$ cat config.mk
export PLATFORM = ihp-sg13g2
export DESIGN_NAME = seg_entry_ctrl
export DESIGN_NICKNAME = d
export VERILOG_FILES = /design/src/rtl/seg_entry_ctrl.sv
export SDC_FILE = /design/constraint.sdc
export NUM_CORES = 1
export LEC_CHECK = 0
export BUFFER_PORTS_ARGS = -buffer_cell sg13g2_buf_2
export CAP_MARGIN = 30
export CORE_ASPECT_RATIO = 1.5
export CORE_MARGIN = 20
export CORE_UTILIZATION = 35
export CTS_CLUSTER_DIAMETER = 200
export DETAILED_ROUTE_END_ITERATION = 8
export HOLD_SLACK_MARGIN = 0.08
export PLACE_DENSITY = 0.56
export SLEW_MARGIN = 20
export SYNTH_ARGS = -nofsm -noshare
export SYNTH_HDL_FRONTEND = slang
export SYNTH_SLANG_ARGS = --single-unit
export TNS_END_PERCENT = 100
$ cat constraint.sdc
create_clock -name clk -period 4.3 [get_ports clk]
set_input_delay 0.645 -clock clk [delete_from_list [all_inputs] [get_ports clk]]
set_output_delay 0.645 -clock clk [all_outputs]
set_load 0.005 [all_outputs]
$ cat src/rtl/seg_entry_ctrl.sv
// Two-button hex digit entry for a seven-segment display: SHIFT mode pushes
// digits in from the right, EDIT mode overwrites a blinking cursor digit.
package myPkg;
    // Active-low segments, bit order {dp,g,f,e,d,c,b,a}; decimal point off.
    function automatic logic [7:0] seg_drv(input logic [3:0] v);
        logic [7:0] p;
        case (v)
            4'h0: p = 8'hC0;
            4'h1: p = 8'hF9;
            4'h2: p = 8'hA4;
            4'h3: p = 8'hB0;
            4'h4: p = 8'h99;
            4'h5: p = 8'h92;
            4'h6: p = 8'h82;
            4'h7: p = 8'hF8;
            4'h8: p = 8'h80;
            4'h9: p = 8'h90;
            4'hA: p = 8'h88;
            4'hB: p = 8'h83;
            4'hC: p = 8'hC6;
            4'hD: p = 8'hA1;
            4'hE: p = 8'h86;
            default: p = 8'h8E;
        endcase
        return p;
    endfunction
endpackage

module seg_entry_ctrl #(
    parameter int          NUM_SEG      = 6,
    parameter int          DEBOUNCE_CYC = 500000,
    parameter int          BLINK_CYC    = 12500000,
    parameter logic [7:0]  SEG_BLANK    = 8'hFF
) (
    input  logic                       clk,
    input  logic                       rst,
    input  logic                       btn,
    input  logic                       btn_mode,
    input  logic [3:0]                 sw,
    output logic [7:0]                 seg [0:NUM_SEG-1],
    output logic                       mode,
    output logic [$clog2(NUM_SEG)-1:0] cursor
);
    localparam int CW = $clog2(NUM_SEG);
    localparam int DW = $clog2(DEBOUNCE_CYC);
    localparam int BW = $clog2(BLINK_CYC);
    localparam logic [DW-1:0] DB_TC   = DW'(DEBOUNCE_CYC - 1);
    localparam logic [BW-1:0] BL_TC   = BW'(BLINK_CYC - 1);
    localparam logic [CW-1:0] CUR_MAX = CW'(NUM_SEG - 1);

    // state | meaning
    // SHIFT | entry press shifts sw into digit 0, cursor frozen
    // EDIT  | entry press writes sw at cursor, cursor advances; cursor digit blinks
    typedef enum logic {SHIFT = 1'b0, EDIT = 1'b1} state_e;

    logic [1:0]    btn_a;
    logic [1:0]    meta_q, sync_q, stable_q, press_q;
    logic [DW-1:0] db_cnt_q [2];

    assign btn_a = {btn_mode, btn};

    // Bit 0 = entry button, bit 1 = mode button.
    always_ff @(posedge clk or posedge rst) begin
        if (rst) begin
            meta_q   <= '1;
            sync_q   <= '1;
            stable_q <= '1;
            press_q  <= '0;
            for (int b = 0; b < 2; b++) db_cnt_q[b] <= '0;
        end else begin
            meta_q <= btn_a;
            sync_q <= meta_q;
            for (int b = 0; b < 2; b++) begin
                press_q[b] <= 1'b0;
                if (sync_q[b] == stable_q[b]) begin
                    db_cnt_q[b] <= '0;
                end else if (db_cnt_q[b] == DB_TC) begin
                    db_cnt_q[b] <= '0;
                    stable_q[b] <= sync_q[b];
                    press_q[b]  <= ~sync_q[b];
                end else begin
                    db_cnt_q[b] <= db_cnt_q[b] + DW'(1);
                end
            end
        end
    end

    state_e        state_q;
    logic [CW-1:0] cursor_q;
    logic [BW-1:0] blink_cnt_q;
    logic          blink_q;
    logic [3:0]    digit_q [NUM_SEG];
    logic [3:0]    digit_d [NUM_SEG];
    logic [7:0]    seg_q   [NUM_SEG];
    logic          ent_ev, mode_ev;

    // A mode press wins over a coincident entry press.
    assign mode_ev = press_q[1];
    assign ent_ev  = press_q[0] & ~press_q[1];

    always_comb begin
        for (int i = 0; i < NUM_SEG; i++) digit_d[i] = digit_q[i];
        if (ent_ev) begin
            if (state_q == SHIFT) begin
                digit_d[0] = sw;
                for (int i = 1; i < NUM_SEG; i++) digit_d[i] = digit_q[i-1];
            end else begin
                for (int i = 0; i < NUM_SEG; i++)
                    if (cursor_q == CW'(i)) digit_d[i] = sw;
            end
        end
    end

    always_ff @(posedge clk or posedge rst) begin
        if (rst) begin
            state_q     <= SHIFT;
            cursor_q    <= '0;
            blink_cnt_q <= '0;
            blink_q     <= 1'b0;
        end else if (mode_ev) begin
            state_q     <= (state_q == SHIFT) ? EDIT : SHIFT;
            if (state_q == SHIFT) cursor_q <= '0;
            blink_cnt_q <= '0;
            blink_q     <= 1'b0;
        end else begin
            if (ent_ev && state_q == EDIT)
                cursor_q <= (cursor_q == CUR_MAX) ? '0 : cursor_q + CW'(1);
            if (blink_cnt_q == BL_TC) begin
                blink_cnt_q <= '0;
                blink_q     <= ~blink_q;
            end else begin
                blink_cnt_q <= blink_cnt_q + BW'(1);
            end
        end
    end

    always_ff @(posedge clk or posedge rst) begin
        if (rst) begin
            for (int i = 0; i < NUM_SEG; i++) begin
                digit_q[i] <= 4'h0;
                seg_q[i]   <= myPkg::seg_drv(4'h0);
            end
        end else begin
            for (int i = 0; i < NUM_SEG; i++) begin
                digit_q[i] <= digit_d[i];
                seg_q[i]   <= (state_q == EDIT && blink_q && cursor_q == CW'(i))
                              ? SEG_BLANK : myPkg::seg_drv(digit_q[i]);
            end
        end
    end

    assign seg    = seg_q;
    assign mode   = (state_q == EDIT);
    assign cursor = cursor_q;

endmodule

After elaboration in Yosys (flattened, before gate mapping):

Memory sizes are Yosys's and may differ from the RTL's.
Index checks and enable logic that the tools add are counted.

* register bits: 147
* ROM bits: 672
* bits of input ports: 8
* output and inout port bits: 52
* logic and storage cells: 107
* memories: 6

* add/subtract/negate cells: 4
* eq/ne operators: 17
* muxes and demuxes: 30
* bitwise gates (word level): 7
* reductions and logical operators: 20

Memory list
* (name not given): words 16, bits a word 7, rd ports 1, clocked after memory_dff 0, wr ports 0, RTL line 7 `case (v)`
* (name not given): words 16, bits a word 7, rd ports 1, clocked after memory_dff 0, wr ports 0, RTL line 7
* (name not given): words 16, bits a word 7, rd ports 1, clocked after memory_dff 0, wr ports 0, RTL line 7
* (name not given): words 16, bits a word 7, rd ports 1, clocked after memory_dff 0, wr ports 0, RTL line 7
* (name not given): words 16, bits a word 7, rd ports 1, clocked after memory_dff 0, wr ports 0, RTL line 7
* (name not given): words 16, bits a word 7, rd ports 1, clocked after memory_dff 0, wr ports 0, RTL line 7

Operators by type and width (number)
* 19-bit two-way mux: 4
* 24-bit two-way mux: 3
* 8-bit two-way mux: 6
* 19-bit by 1-bit adder with 19-bit output, second input constant: 2
* 19-bit equality test, second input constant: 2
* 24-bit by 1-bit adder with 24-bit output, second input constant: 1
* 24-bit equality test, second input constant: 1
* 4-bit two-way mux: 6
* 2-bit AND reduction: 9
* 3-bit two-way mux: 4
* 2-bit by 1-bit != test with 1-bit output, second input constant: 6
* 1-bit logical AND: 8
* 1-bit two-way mux: 7
* 3-bit by 2-bit equality test with 1-bit output, second input constant: 2
* 3-bit equality test, second input constant: 2
* 1-bit inverter: 6
* 2-bit nonzero test: 2
* 3-bit by 1-bit adder with 3-bit output, second input constant: 1
* 3-bit by 1-bit equality test with 1-bit output, second input constant: 1
* 3-bit zero test: 1
* 1-bit equality test: 2
* 2-bit != test, second input constant: 1
* 1-bit bitwise AND: 1

Longest topological paths before layout:

Gate-level depths: netlist (run 1).

* word-level depth: 5
* depth in mapped cells: 9
* depth with buffers taken out: 5

Least setup slack after synthesis (run 1):

No wires, ideal clock.

* path kind: register to register
* from: register blink_cnt_q[11]
* to: register blink_cnt_q[15]
* setup time: 0.120 ns
* data arrival time: 1.002 ns
* data required time: 4.180 ns
* slack: 3.179 ns
* cell stages (with the launch flop): 8
* buffers on the path: 2
* period minus slack after synthesis: 1.121 ns
* cell sequence: dfrbpq_1 nand4_1 nor4_1 and4_1 or2_2 buf_8 buf_16 nor2_1

* word-level cells in the longest chain between the ends: 3
* elaborated cells between the ends (all ways): 4
* those cells by class: add/sub (1); eq/ne (1); mux (2)

RTL lines
* start, declared: RTL line 90 `logic [BW-1:0] blink_cnt_q;`
* start signal, assigned: RTL line 132 `blink_cnt_q <= blink_cnt_q + BW'(1);`
* 24-bit by 1-bit adder with 24-bit output / 24-bit equality test (equally long branches): RTL line 132, 128
* 24-bit two-way mux (*): RTL line 128 `if (blink_cnt_q == BL_TC) begin`
* 24-bit two-way mux (*): RTL line 120 `end else if (mode_ev) begin`

Mark *: on every way between the ends. The rest lies on a longest branch, timed or not.
A chain may end at the register's enable or synchronous reset.

Worst setup path after layout (run 1):

* from: register state_q (netlist: mode)
* to: output port mode

RTL lines
* start, declared: RTL line 88 `state_e state_q;`
* start signal, assigned: RTL line 121 `state_q <= (state_q == SHIFT) ? EDIT : SHIFT;`
* end, declared: RTL line 41 `output logic mode,`

No word-level cell between the ends.

==> results of run 1 <==
-- final cells by class --
type                    count  area share
clock buffers              49       0.100
clock inverters            13     0.00471
inverters                  48      0.0174
multi-input cells         552       0.356
flip-flops and latches    141       0.460
tie cells                   6     0.00290
repair buffers            108      0.0586
-- power by group --
part	internal [mW]	total (mW)	switching, mW
registers	1.72	1.72	0.00393
logic	0.00806	0.0321	0.0240
clock network	1.11	1.58	0.467
-- cells in the final DEF (no fill, tap or decap), types with 2 or more instances in the layout --
cell type  instances
and2_1            12
o21ai_1           86
dfrbpq_1         141
a22oi_1            3
nor4_1            15
tiehi              6
or2_1             12
buf_16            16
nand3b_1           2
nand2_1           63
buf_8             33
xnor2_1           46
nand4_1           20
inv_1             61
nor2_1           112
mux2_1             9
a21o_1             9
xor2_1            21
nor4_2             2
nand3_1           37
nand2b_1          19
a21oi_1           40
nor3_1            21
and4_1             8
nor2b_1            8
nor2_2             2
buf_1             55
buf_2             53
-- stage by stage --
step	power, mW	cells
2_1_floorplan	1.77	813
3_3_place_gp	1.77	855
3_5_place_dp	1.77	855
4_1_cts	3.36	917
5_1_grt	3.43	917
6_report	3.33	917
-- metal layers --
layer | wire (microns) | vias to the layer above | track usage
Metal4 | 296 | 0 | 0
Metal5 | 0 | - | 0
Metal1 | - | 2990 | -
Metal2 | 13600 | 2413 | 0.157
Metal3 | 8230 | 70 | 0.0733
-- worst min path at each step --
stage | startpoint | slack (ps) | depth (start not counted) | endpoint
2_1_floorplan | meta_q[0] | 180 | 0 | sync_q[0]
3_3_place_gp | meta_q[0] | 180 | 0 | sync_q[0]
3_5_place_dp | meta_q[0] | 190 | 0 | sync_q[0]
4_1_cts | meta_q[1] | 200 | 0 | sync_q[1]
5_1_grt | meta_q[1] | 200 | 0 | sync_q[1]
6_report | meta_q[1] | 190 | 0 | sync_q[1]
-- cells by family after synthesis --
kind of cell | share of synthesized area
compound gates | 0.0995
buf+inv | 0.0654
mux | 0.0125
flops | 0.527
xor+xnor | 0.0742
other cells | 0.000553
simple gates | 0.221
-- state kept, by name, summed over array words and instances, names as in the netlist, 2 cells and up --
signal	cells
press_q	2
stable_q	2
cursor	3
digit_q	24
meta_q	2
sync_q	2
blink_cnt_q	24
db_cnt_q	38
seg	42
==> results.json, run 1 <==
{
  "setup_viol": 0,
  "avgViaCountPerCell": 5.97,
  "synth_most_common_cell": "dfrbpq_1",
  "slowest_delay_ps": 260,
  "grt_pass1_wl_mm": 35.5,
  "cp-endpoint": "mode",
  "grt_pass1_vias": 5462,
  "cts_inserted_buffers": 49,
  "drt_iter0_drc": 259,
  "reg2reg_slack_ps": 2900,
  "nets": 914,
  "io_pins": 60,
  "max_cap_viol_count": 0,
  "critical-path-top-delay-family": "buffers and inverters",
  "regArea_sq_mm": 0.00691,
  "design_area_sq_mm": 0.0150,
  "dp_slack_ps": 2370,
  "dr_total_vias": 5473,
  "n_fill_cell": 2310,
  "ys_warn_count": 1,
  "place_hpwl_mm": 16.6,
  "whs_ps": 193,
  "netlist_area_sq_mm": 0.0131,
  "antenna_cells": 0,
  "finalSetupTns_ps": 0,
  "slew-limit-headroom": 0.821,
  "finalClockSkew_ps": 6.61,
  "holdBufCountCts": 0,
  "wirelength_mm": 22.1,
  "fin_crit_sh": 0.391,
  "critPathMostFrequentCell": "buf_1",
  "cts_setup_buffers": 0,
  "synth_area_leader_cell": "dfrbpq_1",
  "vdd_drop_max_uv": 3340,
  "wire_per_inst_microns": 24.1,
  "arrival_ps": 1040,
  "syn_avg_cell_area_sq_um": 16.2,
  "p_per_area_mw_per_mm2": 222,
  "synthToLayoutAreaGrowth_pct": 14.4,
  "critPathLaunch": "mode",
  "gp_congestion": 0.481,
  "reg2reg_depth": 6,
  "die_w_microns": 198,
  "reg2reg_from": "blink_cnt_q[11]",
  "drv_fanout": 1,
  "critical_path_class": "reg -> out",
  "p_leak_nw": 1440,
  "cp.depth": 3,
  "clk_path_buf_depth": 3,
  "ys.flop_type": "dfrbpq_1",
  "synth_area_leaders": "dfrbpq_1 53%, nor2_1 6.2%, o21ai_1 5.9%, xnor2_1 5.1%, nand2_1 3.5%",
  "io_buffers": 53,
  "clk_latency_ps": 370,
  "antenna_found_initial": 0,
  "rsz0062_at_grt": "no",
  "ys_ff_latch": 141,
  "r2r_end": "blink_cnt_q[19]",
  "dieArea_sq_mm": 0.0549,
  "fin_ws_ps": 2620,
  "cts_tree": "built",
  "overflow": 0,
  "taps": 0,
  "synth_commonest_cells": "141 x dfrbpq_1, 112 x nor2_1, 86 x o21ai_1, 63 x nand2_1, 51 x buf_1",
  "start_util": 0.355,
  "fp.dieH_microns": 277,
  "cts_max_level": 5,
  "ys_seq_area_frac": 0.527,
  "final_core_util": 0.407,
  "cts_resized": 0,
  "dpl_cell_area_sq_mm": 0.0134,
  "required_ps": 3650,
  "ys_types": 34,
  "layout_min_cycle_time_ps": 1680,
  "grt_usage": 0.0551,
  "cts_root_buffer": "buf_8",
  "fmax_mhz": 594,
  "slew_viol_final": 0,
  "grt_max_degree": 17,
  "clkTransAtPathRegs_ps": 30,
  "synth_top_area_frac": 0.527,
  "syn_inst": 808,
  "hold_viol": 0,
  "crit_slowest_cell": "dfrbpq_1",
  "remaining_drc_errors": 0,
  "cp-end-kind": "output port",
  "critical_path.max_fanout": 8,
  "hold_path.class": "reg -> reg",
  "ant_nets": 0,
  "status": "finished with violations",
  "tightestPinTransition_ps": 450,
  "violations": "fanout limit",
  "first_pass_iters": 5,
  "multi_input_area_sq_mm": 0.00534,
  "critPathLaunchType": "flip-flop",
  "cts_num_sinks": 141,
  "num_rows": 62,
  "cp_cell_sequence": "buf_1, buf_1, buf_2",
  "drive_gt1_frac": 0.119,
  "core_sq_mm": 0.0369,
  "path_buf_inv": 3
}
Power figures use the tool's default switching activity.
==> run 2: changes to the inputs <==
--- a/config.mk
+++ b/config.mk
@@ -5,6 +5,7 @@
 export SDC_FILE = /design/constraint.sdc
 export NUM_CORES = 1
 export LEC_CHECK = 0
+export ABC_AREA = 1
 export BUFFER_PORTS_ARGS = -buffer_cell sg13g2_buf_2
 export CAP_MARGIN = 30
 export CORE_ASPECT_RATIO = 1.5
@@ -13,7 +14,7 @@
 export CTS_CLUSTER_DIAMETER = 200
 export DETAILED_ROUTE_END_ITERATION = 8
 export HOLD_SLACK_MARGIN = 0.08
-export PLACE_DENSITY = 0.56
+export PLACE_DENSITY = 0.59
 export SLEW_MARGIN = 20
 export SYNTH_ARGS = -nofsm -noshare
 export SYNTH_HDL_FRONTEND = slang
==> constraint.sdc (replaced) <==
create_clock -name clk -period 1.35 [get_ports clk]
set_input_delay 0.2025 -clock clk [delete_from_list [all_inputs] [get_ports clk]]
set_output_delay 0.2025 -clock clk [all_outputs]
set_load 0.005 [all_outputs]
==> results.json, run 2 <==
{
  "grt_usage": 0.0588,
  "synthToLayoutAreaGrowth_pct": 26.5,
  "antenna_found_initial": 0,
  "hold_path.class": "in -> async",
  "required_ps": 1590,
  "reg2reg_slack_ps": -80,
  "fmax_mhz": 698,
  "drv_fanout": 1,
  "arrival_ps": 1670,
  "max_cap_viol_count": 0,
  "metal2Wirelength_mm": 12.7,
  "final_core_util": 0.453,
  "critPathLaunch": "blink_cnt_q[2]",
  "cts_inserted_buffers": 49,
  "multi_input_area_sq_mm": 0.00441,
  "fin_crit_sh": 1.06,
  "wirelength_mm": 21.9,
  "whs_ps": 158,
  "rsz0062_at_grt": "yes",
  "slew_viol_final": 0,
  "reg2reg_from": "blink_cnt_q[2]",
  "io_buffers": 53,
  "grt_max_degree": 17,
  "violations": "fanout limit, setup timing",
  "hold_viol": 0,
  "finalClockSkew_ps": 10.1,
  "use_metal3": 0.0833,
  "syn_avg_cell_area_sq_um": 15.4,
  "syn_inst": 783,
  "ys.flop_type": "dfrbpq_1",
  "mostFrequentLayoutCells": "135 x dfrbpq_1, 133 x inv_1, 104 x buf_1",
  "cts_num_sinks": 141,
  "synth_most_common_cell": "dfrbpq_1",
  "layout_commonest_cell": "dfrbpq_1",
  "largest_reg_flops": 42,
  "design_area_sq_mm": 0.0152,
  "use_metal4": 0.000430,
  "ys_types": 24,
  "drive_gt1_frac": 0.181,
  "taps": 0,
  "r2r_end": "blink_cnt_q[20]",
  "cp-end-kind": "flip-flop",
  "design_power_total_mw": 10.7,
  "vdd_drop_max_uv": 14400,
  "place_hpwl_mm": 15.9,
  "route.metal3.wl_mm": 8.61,
  "synth_area_leader_cell": "dfrbpq_1",
  "p_per_area_mw_per_mm2": 703,
  "regArea_sq_mm": 0.00692,
  "crit_slowest_cell": "dfrbpq_1",
  "layout_min_cycle_time_ps": 1430,
  "ys_ff_latch": 141,
  "critical_path.max_fanout": 3,
  "synth_area_leaders": "dfrbpq_1 57%, nor2_1 6.6%, o21ai_1 5.7%, inv_1 5.7%, nor3_1 5.1%",
  "cts_root_buffer": "buf_8",
  "slowest_delay_ps": 170,
  "clk_path_buf_depth": 3,
  "finalSetupTns_ps": -624,
  "fp.dieH_microns": 267,
  "ys_warn_count": 1,
  "die_w_microns": 191,
  "dpl_cell_area_sq_mm": 0.0130,
  "nets": 1002,
  "grt_pass1_wl_mm": 35.5,
  "setup_viol": 13,
  "cts_tree": "built",
  "p_leak_nw": 1230,
  "overflow": 0,
  "first_pass_iters": 4,
  "reg2reg_depth": 11,
  "fin_ws_ps": -83.1,
  "num_rows": 59,
  "critical_path_class": "reg -> reg",
  "critPathLaunchType": "flip-flop",
  "drt_iter0_drc": 343,
  "start_util": 0.358,
  "synth_commonest_cells": "141 x dfrbpq_1, 126 x inv_1, 109 x nor2_1, 83 x nand2_1, 76 x o21ai_1",
  "use_metal2": 0.160,
  "slew-limit-headroom": 0.836,
  "dr_total_vias": 5636,
  "core_sq_mm": 0.0336,
  "clk_latency_ps": 370,
  "io_pins": 60,
  "tightestPinTransition_ps": 411,
  "busiest_layer": "Metal2",
  "synth_top_area_frac": 0.574,
  "antenna_cells": 0,
  "wire_per_inst_microns": 21.8,
  "remaining_drc_errors": 0,
  "n_fill_cell": 2047,
  "ys_seq_area_frac": 0.574,
  "status": "finished with violations",
  "cp-endpoint": "blink_cnt_q[20]",
  "gp_congestion": 0.493,
  "ant_nets": 0,
  "grt_pass1_vias": 5635,
  "cp_cell_sequence": "nand3_1, nor3_2, nand4_1, nor3_2, nand4_1, buf_2, buf_2, nor4_2, buf_2, nand2_2, a21oi_1",
  "wl_metal4_microns": 602,
  "critPathMostFrequentCell": "buf_2",
  "clkTransAtPathRegs_ps": 20,
  "netlist_area_sq_mm": 0.0120,
  "cts_max_level": 5,
  "avgViaCountPerCell": 5.61,
  "dieArea_sq_mm": 0.0511
}
run 2: cell types whose count changed after synthesis, moves of 12 or more:
cell,previous run,this run
nor3_1,21,67
xor2_1,21,3
buf_1,51,28
nand3_1,37,55
or2_1,12,0
inv_1,48,126
nand2_1,63,83
xnor2_1,46,0
nand2b_1,19,2
run 2: cells by family after synthesis:
group           count (synthesis)  synth area share
simple gates                  367             0.259
buf+inv                       154            0.0739
flops                         141             0.574
compound gates                117            0.0889
xor+xnor                        3           0.00362
other cells                     1          0.000604
run 2: power by group:
group / internal (mW) / total, mW / switching, mW
Combinational: 0.0641 / 0.177 / 0.113
Sequential: 5.51 / 5.52 / 0.0129
Clock: 3.54 / 5.00 / 1.46
run 2: metrics by stage:
step,cells,setup WS [ps]
final,1005,-83.1
after CTS,1003,-87.9
after global placement,898,-38.8
after floorplan,788,-142
after global routing,1005,-177
after detailed placement,898,-75.5
run 2: worst min-delay path by stage:
stage / startpoint / to / slack, ps / cells past startpoint
after detailed placement: meta_q[0] / sync_q[0] / 190 / 0
final: rst / seg[13] / 160 / 3
after global placement: meta_q[0] / sync_q[0] / 180 / 0
after global routing: rst / seg[13] / 140 / 3
after floorplan: meta_q[0] / sync_q[0] / 180 / 0
after CTS: rst / digit_q[16] / 140 / 3
run 2: what timing repair did:
item | in CTS | in global routing
gates resized for setup | 15 | 41
setup buffers | 37 | 20
setup endpoints to repair | 13 | 38
hold buffers | 6 | 0
endpoints found under the hold margin | 6 | 0
cloned | 0 | 0
pin swaps | 5 | 13
run 2: area by class of cell:
class / count / share of cell area
flip-flops and latches: 141 / 0.455
inverters: 126 / 0.0468
clock buffers: 49 / 0.0989
clock inverters: 13 / 0.00465
multi-input cells: 487 / 0.290
tie cells: 6 / 0.00286
repair buffers: 183 / 0.102
run 2: per-layer routing:
metal | vias to the layer above | part of all wire
Metal1 | 3112 | -
Metal2 | 2426 | 0.58
Metal3 | 98 | 0.39
Metal4 | 0 | 0.027
Metal5 | - | 0
run 2: critical path: cells and delay by family (launching register included):
kind	cells	cell delay, ps
AO/OA/AOI/OAI	1	70
flip-flops	1	170
AND/OR/NAND/NOR	7	740
buffers and inverters	3	320
==> run 3: changes to the inputs <==
--- a/config.mk
+++ b/config.mk
@@ -13,8 +13,10 @@
 export CORE_UTILIZATION = 35
 export CTS_CLUSTER_DIAMETER = 200
 export DETAILED_ROUTE_END_ITERATION = 8
+export GPL_TIMING_DRIVEN = 0
 export HOLD_SLACK_MARGIN = 0.08
 export PLACE_DENSITY = 0.59
+export SETUP_SLACK_MARGIN = 0.02
 export SLEW_MARGIN = 20
 export SYNTH_ARGS = -nofsm -noshare
 export SYNTH_HDL_FRONTEND = slang
==> results.json, run 3 (same netlist as run 2, synthesis figures left out) <==
{
  "status": "finished with violations",
  "antenna_cells": 0,
  "p_switching_mw": 1.64,
  "hold_path.class": "reg -> reg",
  "start_util": 0.358,
  "slew_viol_final": 0,
  "drv_fanout": 1,
  "critical-path-top-delay-family": "simple AND/OR/NAND/NOR gates",
  "wirelength_mm": 22.8,
  "first_pass_iters": 4,
  "dr_total_vias": 5815,
  "cp_cell_sequence": "nand3_1, nor3_2, nand4_1, nor3_2, nand4_1, buf_2, nor3_2, nand3_1, nand2_1, nor2b_1",
  "reg2reg_depth": 10,
  "critPathLaunchType": "flip-flop",
  "drive_gt1_frac": 0.188,
  "fmax_mhz": 663,
  "swShare": 0.153,
  "antenna_found_initial": 0,
  "critical_path_class": "reg -> reg",
  "violations": "fanout limit, setup timing",
  "overflow": 0,
  "dieArea_sq_mm": 0.0511,
  "die_w_microns": 191,
  "multi_input_area_sq_mm": 0.00444,
  "nets": 1006,
  "cts_max_level": 5,
  "fin_ws_ps": -158,
  "finalClockSkew_ps": 9.50,
  "max_cap_viol_count": 0,
  "wire_per_inst_microns": 22.6,
  "dp.cells": 874,
  "io_pins": 60,
  "regArea_sq_mm": 0.00692,
  "grt_pass1_vias": 5745,
  "critPathLaunch": "blink_cnt_q[1]",
  "cts_inserted_buffers": 49,
  "metal2Wirelength_mm": 12.9,
  "final_core_util": 0.454,
  "path_buf_inv": 1,
  "avgViaCountPerCell": 5.76,
  "mostFrequentLayoutCells": "135 x dfrbpq_1, 133 x inv_1, 110 x buf_1",
  "p_leak_nw": 1230,
  "arrival_ps": 1750,
  "n_fill_cell": 2070,
  "critical_path.max_fanout": 5,
  "design_area_sq_mm": 0.0153,
  "whs_ps": 191,
  "route.metal3.wl_mm": 8.97,
  "required_ps": 1590,
  "grt_usage": 0.0613,
  "wl_metal4_microns": 920,
  "fin_crit_sh": 1.12,
  "cp-endpoint": "blink_cnt_q[23]",
  "reg2reg_slack_ps": -160,
  "layout_commonest_cell": "dfrbpq_1",
  "combPwrFrac": 0.017,
  "cp.depth": 10,
  "taps": 0,
  "io_buffers": 53,
  "cts_tree": "built",
  "grt_pass1_wl_mm": 36.7,
  "critPathMostFrequentCell": "nor3_2",
  "fp.dieH_microns": 267,
  "grt_max_degree": 17,
  "ant_nets": 0,
  "synthToLayoutAreaGrowth_pct": 26.9,
  "slew-limit-headroom": 0.884,
  "clkTransAtPathRegs_ps": 20,
  "layout_min_cycle_time_ps": 1510,
  "setup_viol": 21,
  "clk_path_buf_depth": 3,
  "clockPowerShare": 0.470,
  "p_int_mw": 9.12,
  "remaining_drc_errors": 0,
  "hold_viol": 0,
  "cp-end-kind": "flip-flop",
  "largest_reg_flops": 42,
  "stdcell_count": 1010,
  "vdd_drop_max_uv": 19000,
  "dpl_cell_area_sq_mm": 0.0128,
  "power.share.sequential": 0.513,
  "core_sq_mm": 0.0336,
  "clk_latency_ps": 370,
  "drt_iter0_drc": 320,
  "rsz0062_at_grt": "yes",
  "p_per_area_mw_per_mm2": 705,
  "gp_congestion": 0.491,
  "cts_root_buffer": "buf_8",
  "crit_slowest_cell": "dfrbpq_2",
  "tightestPinTransition_ps": 291,
  "reg2reg_from": "blink_cnt_q[1]",
  "cts_num_sinks": 141,
  "place_hpwl_mm": 15.8,
  "r2r_end": "blink_cnt_q[23]",
  "slowest_delay_ps": 190,
  "num_rows": 59
}
[run 3: cell count changes in the layout (fill, tap and decap cells not counted), moves of 4 or more]
cell and change:
a21oi_2 +4, nand2_1 -5, buf_1 +6, a21oi_1 -4, nand2_2 +5
[run 3: per-stage QoR]
| stage | power [mW] | setup TNS [ps] | worst slack, ps |
|---|---|---|---|
| after floorplan | 5.65 | -1270 | -142 |
| after global placement | 5.71 | -9690 | -431 |
| after detailed placement | 5.73 | -7110 | -488 |
| after CTS | 10.8 | -3010 | -202 |
| after global routing | 11.1 | -5210 | -279 |
| final | 10.8 | -1790 | -158 |
[run 3: how the worst min path moves through the flow]
stage	end	from	cells past startpoint	slack [ps]
2_1_floorplan	sync_q[0]	meta_q[0]	0	180
3_5_place_dp	sync_q[0]	meta_q[0]	0	180
5_1_grt	sync_q[0]	meta_q[0]	0	200
6_report	sync_q[0]	meta_q[0]	0	190
4_1_cts	sync_q[0]	meta_q[0]	0	190
3_3_place_gp	sync_q[0]	meta_q[0]	0	180
[run 3: repair_timing]
| action | 4_1_cts | 5_1_grt |
|---|---|---|
| hold endpoints to repair | 6 | 0 |
| endpoints found under the setup margin | 29 | 61 |
| setup buffers | 69 | 22 |
| pin swaps | 24 | 30 |
| gates resized for setup | 29 | 43 |
| hold buffers | 6 | 0 |
| cloned | 0 | 0 |
[run 3: power by group through the flow]
stage / sequential, mW / combinational (mW) / clock [mW]
floorplan: 5.56 / 0.0902 / 0
global placement: 5.57 / 0.146 / 0
detailed placement: 5.56 / 0.166 / 0
CTS: 5.52 / 0.183 / 5.12
global route: 5.52 / 0.210 / 5.33
finish: 5.52 / 0.184 / 5.06
[run 3: per-layer routing]
metal	part of all wire	vias to the layer above	global-route usage
Metal3	0.39	123	0.0866
Metal5	0	-	0
Metal2	0.57	2575	0.165
Metal1	-	3117	-
Metal4	0.040	0	0.00241
[run 3: cell type report]
class / instances / share of cell area
flip-flops and latches: 141 / 0.453
repair buffers: 159 / 0.0889
clock buffers: 50 / 0.0990
tie cells: 6 / 0.00285
inverters: 126 / 0.0466
plain buffers: 28 / 0.0134
clock inverters: 13 / 0.00464
multi-input cells: 487 / 0.291
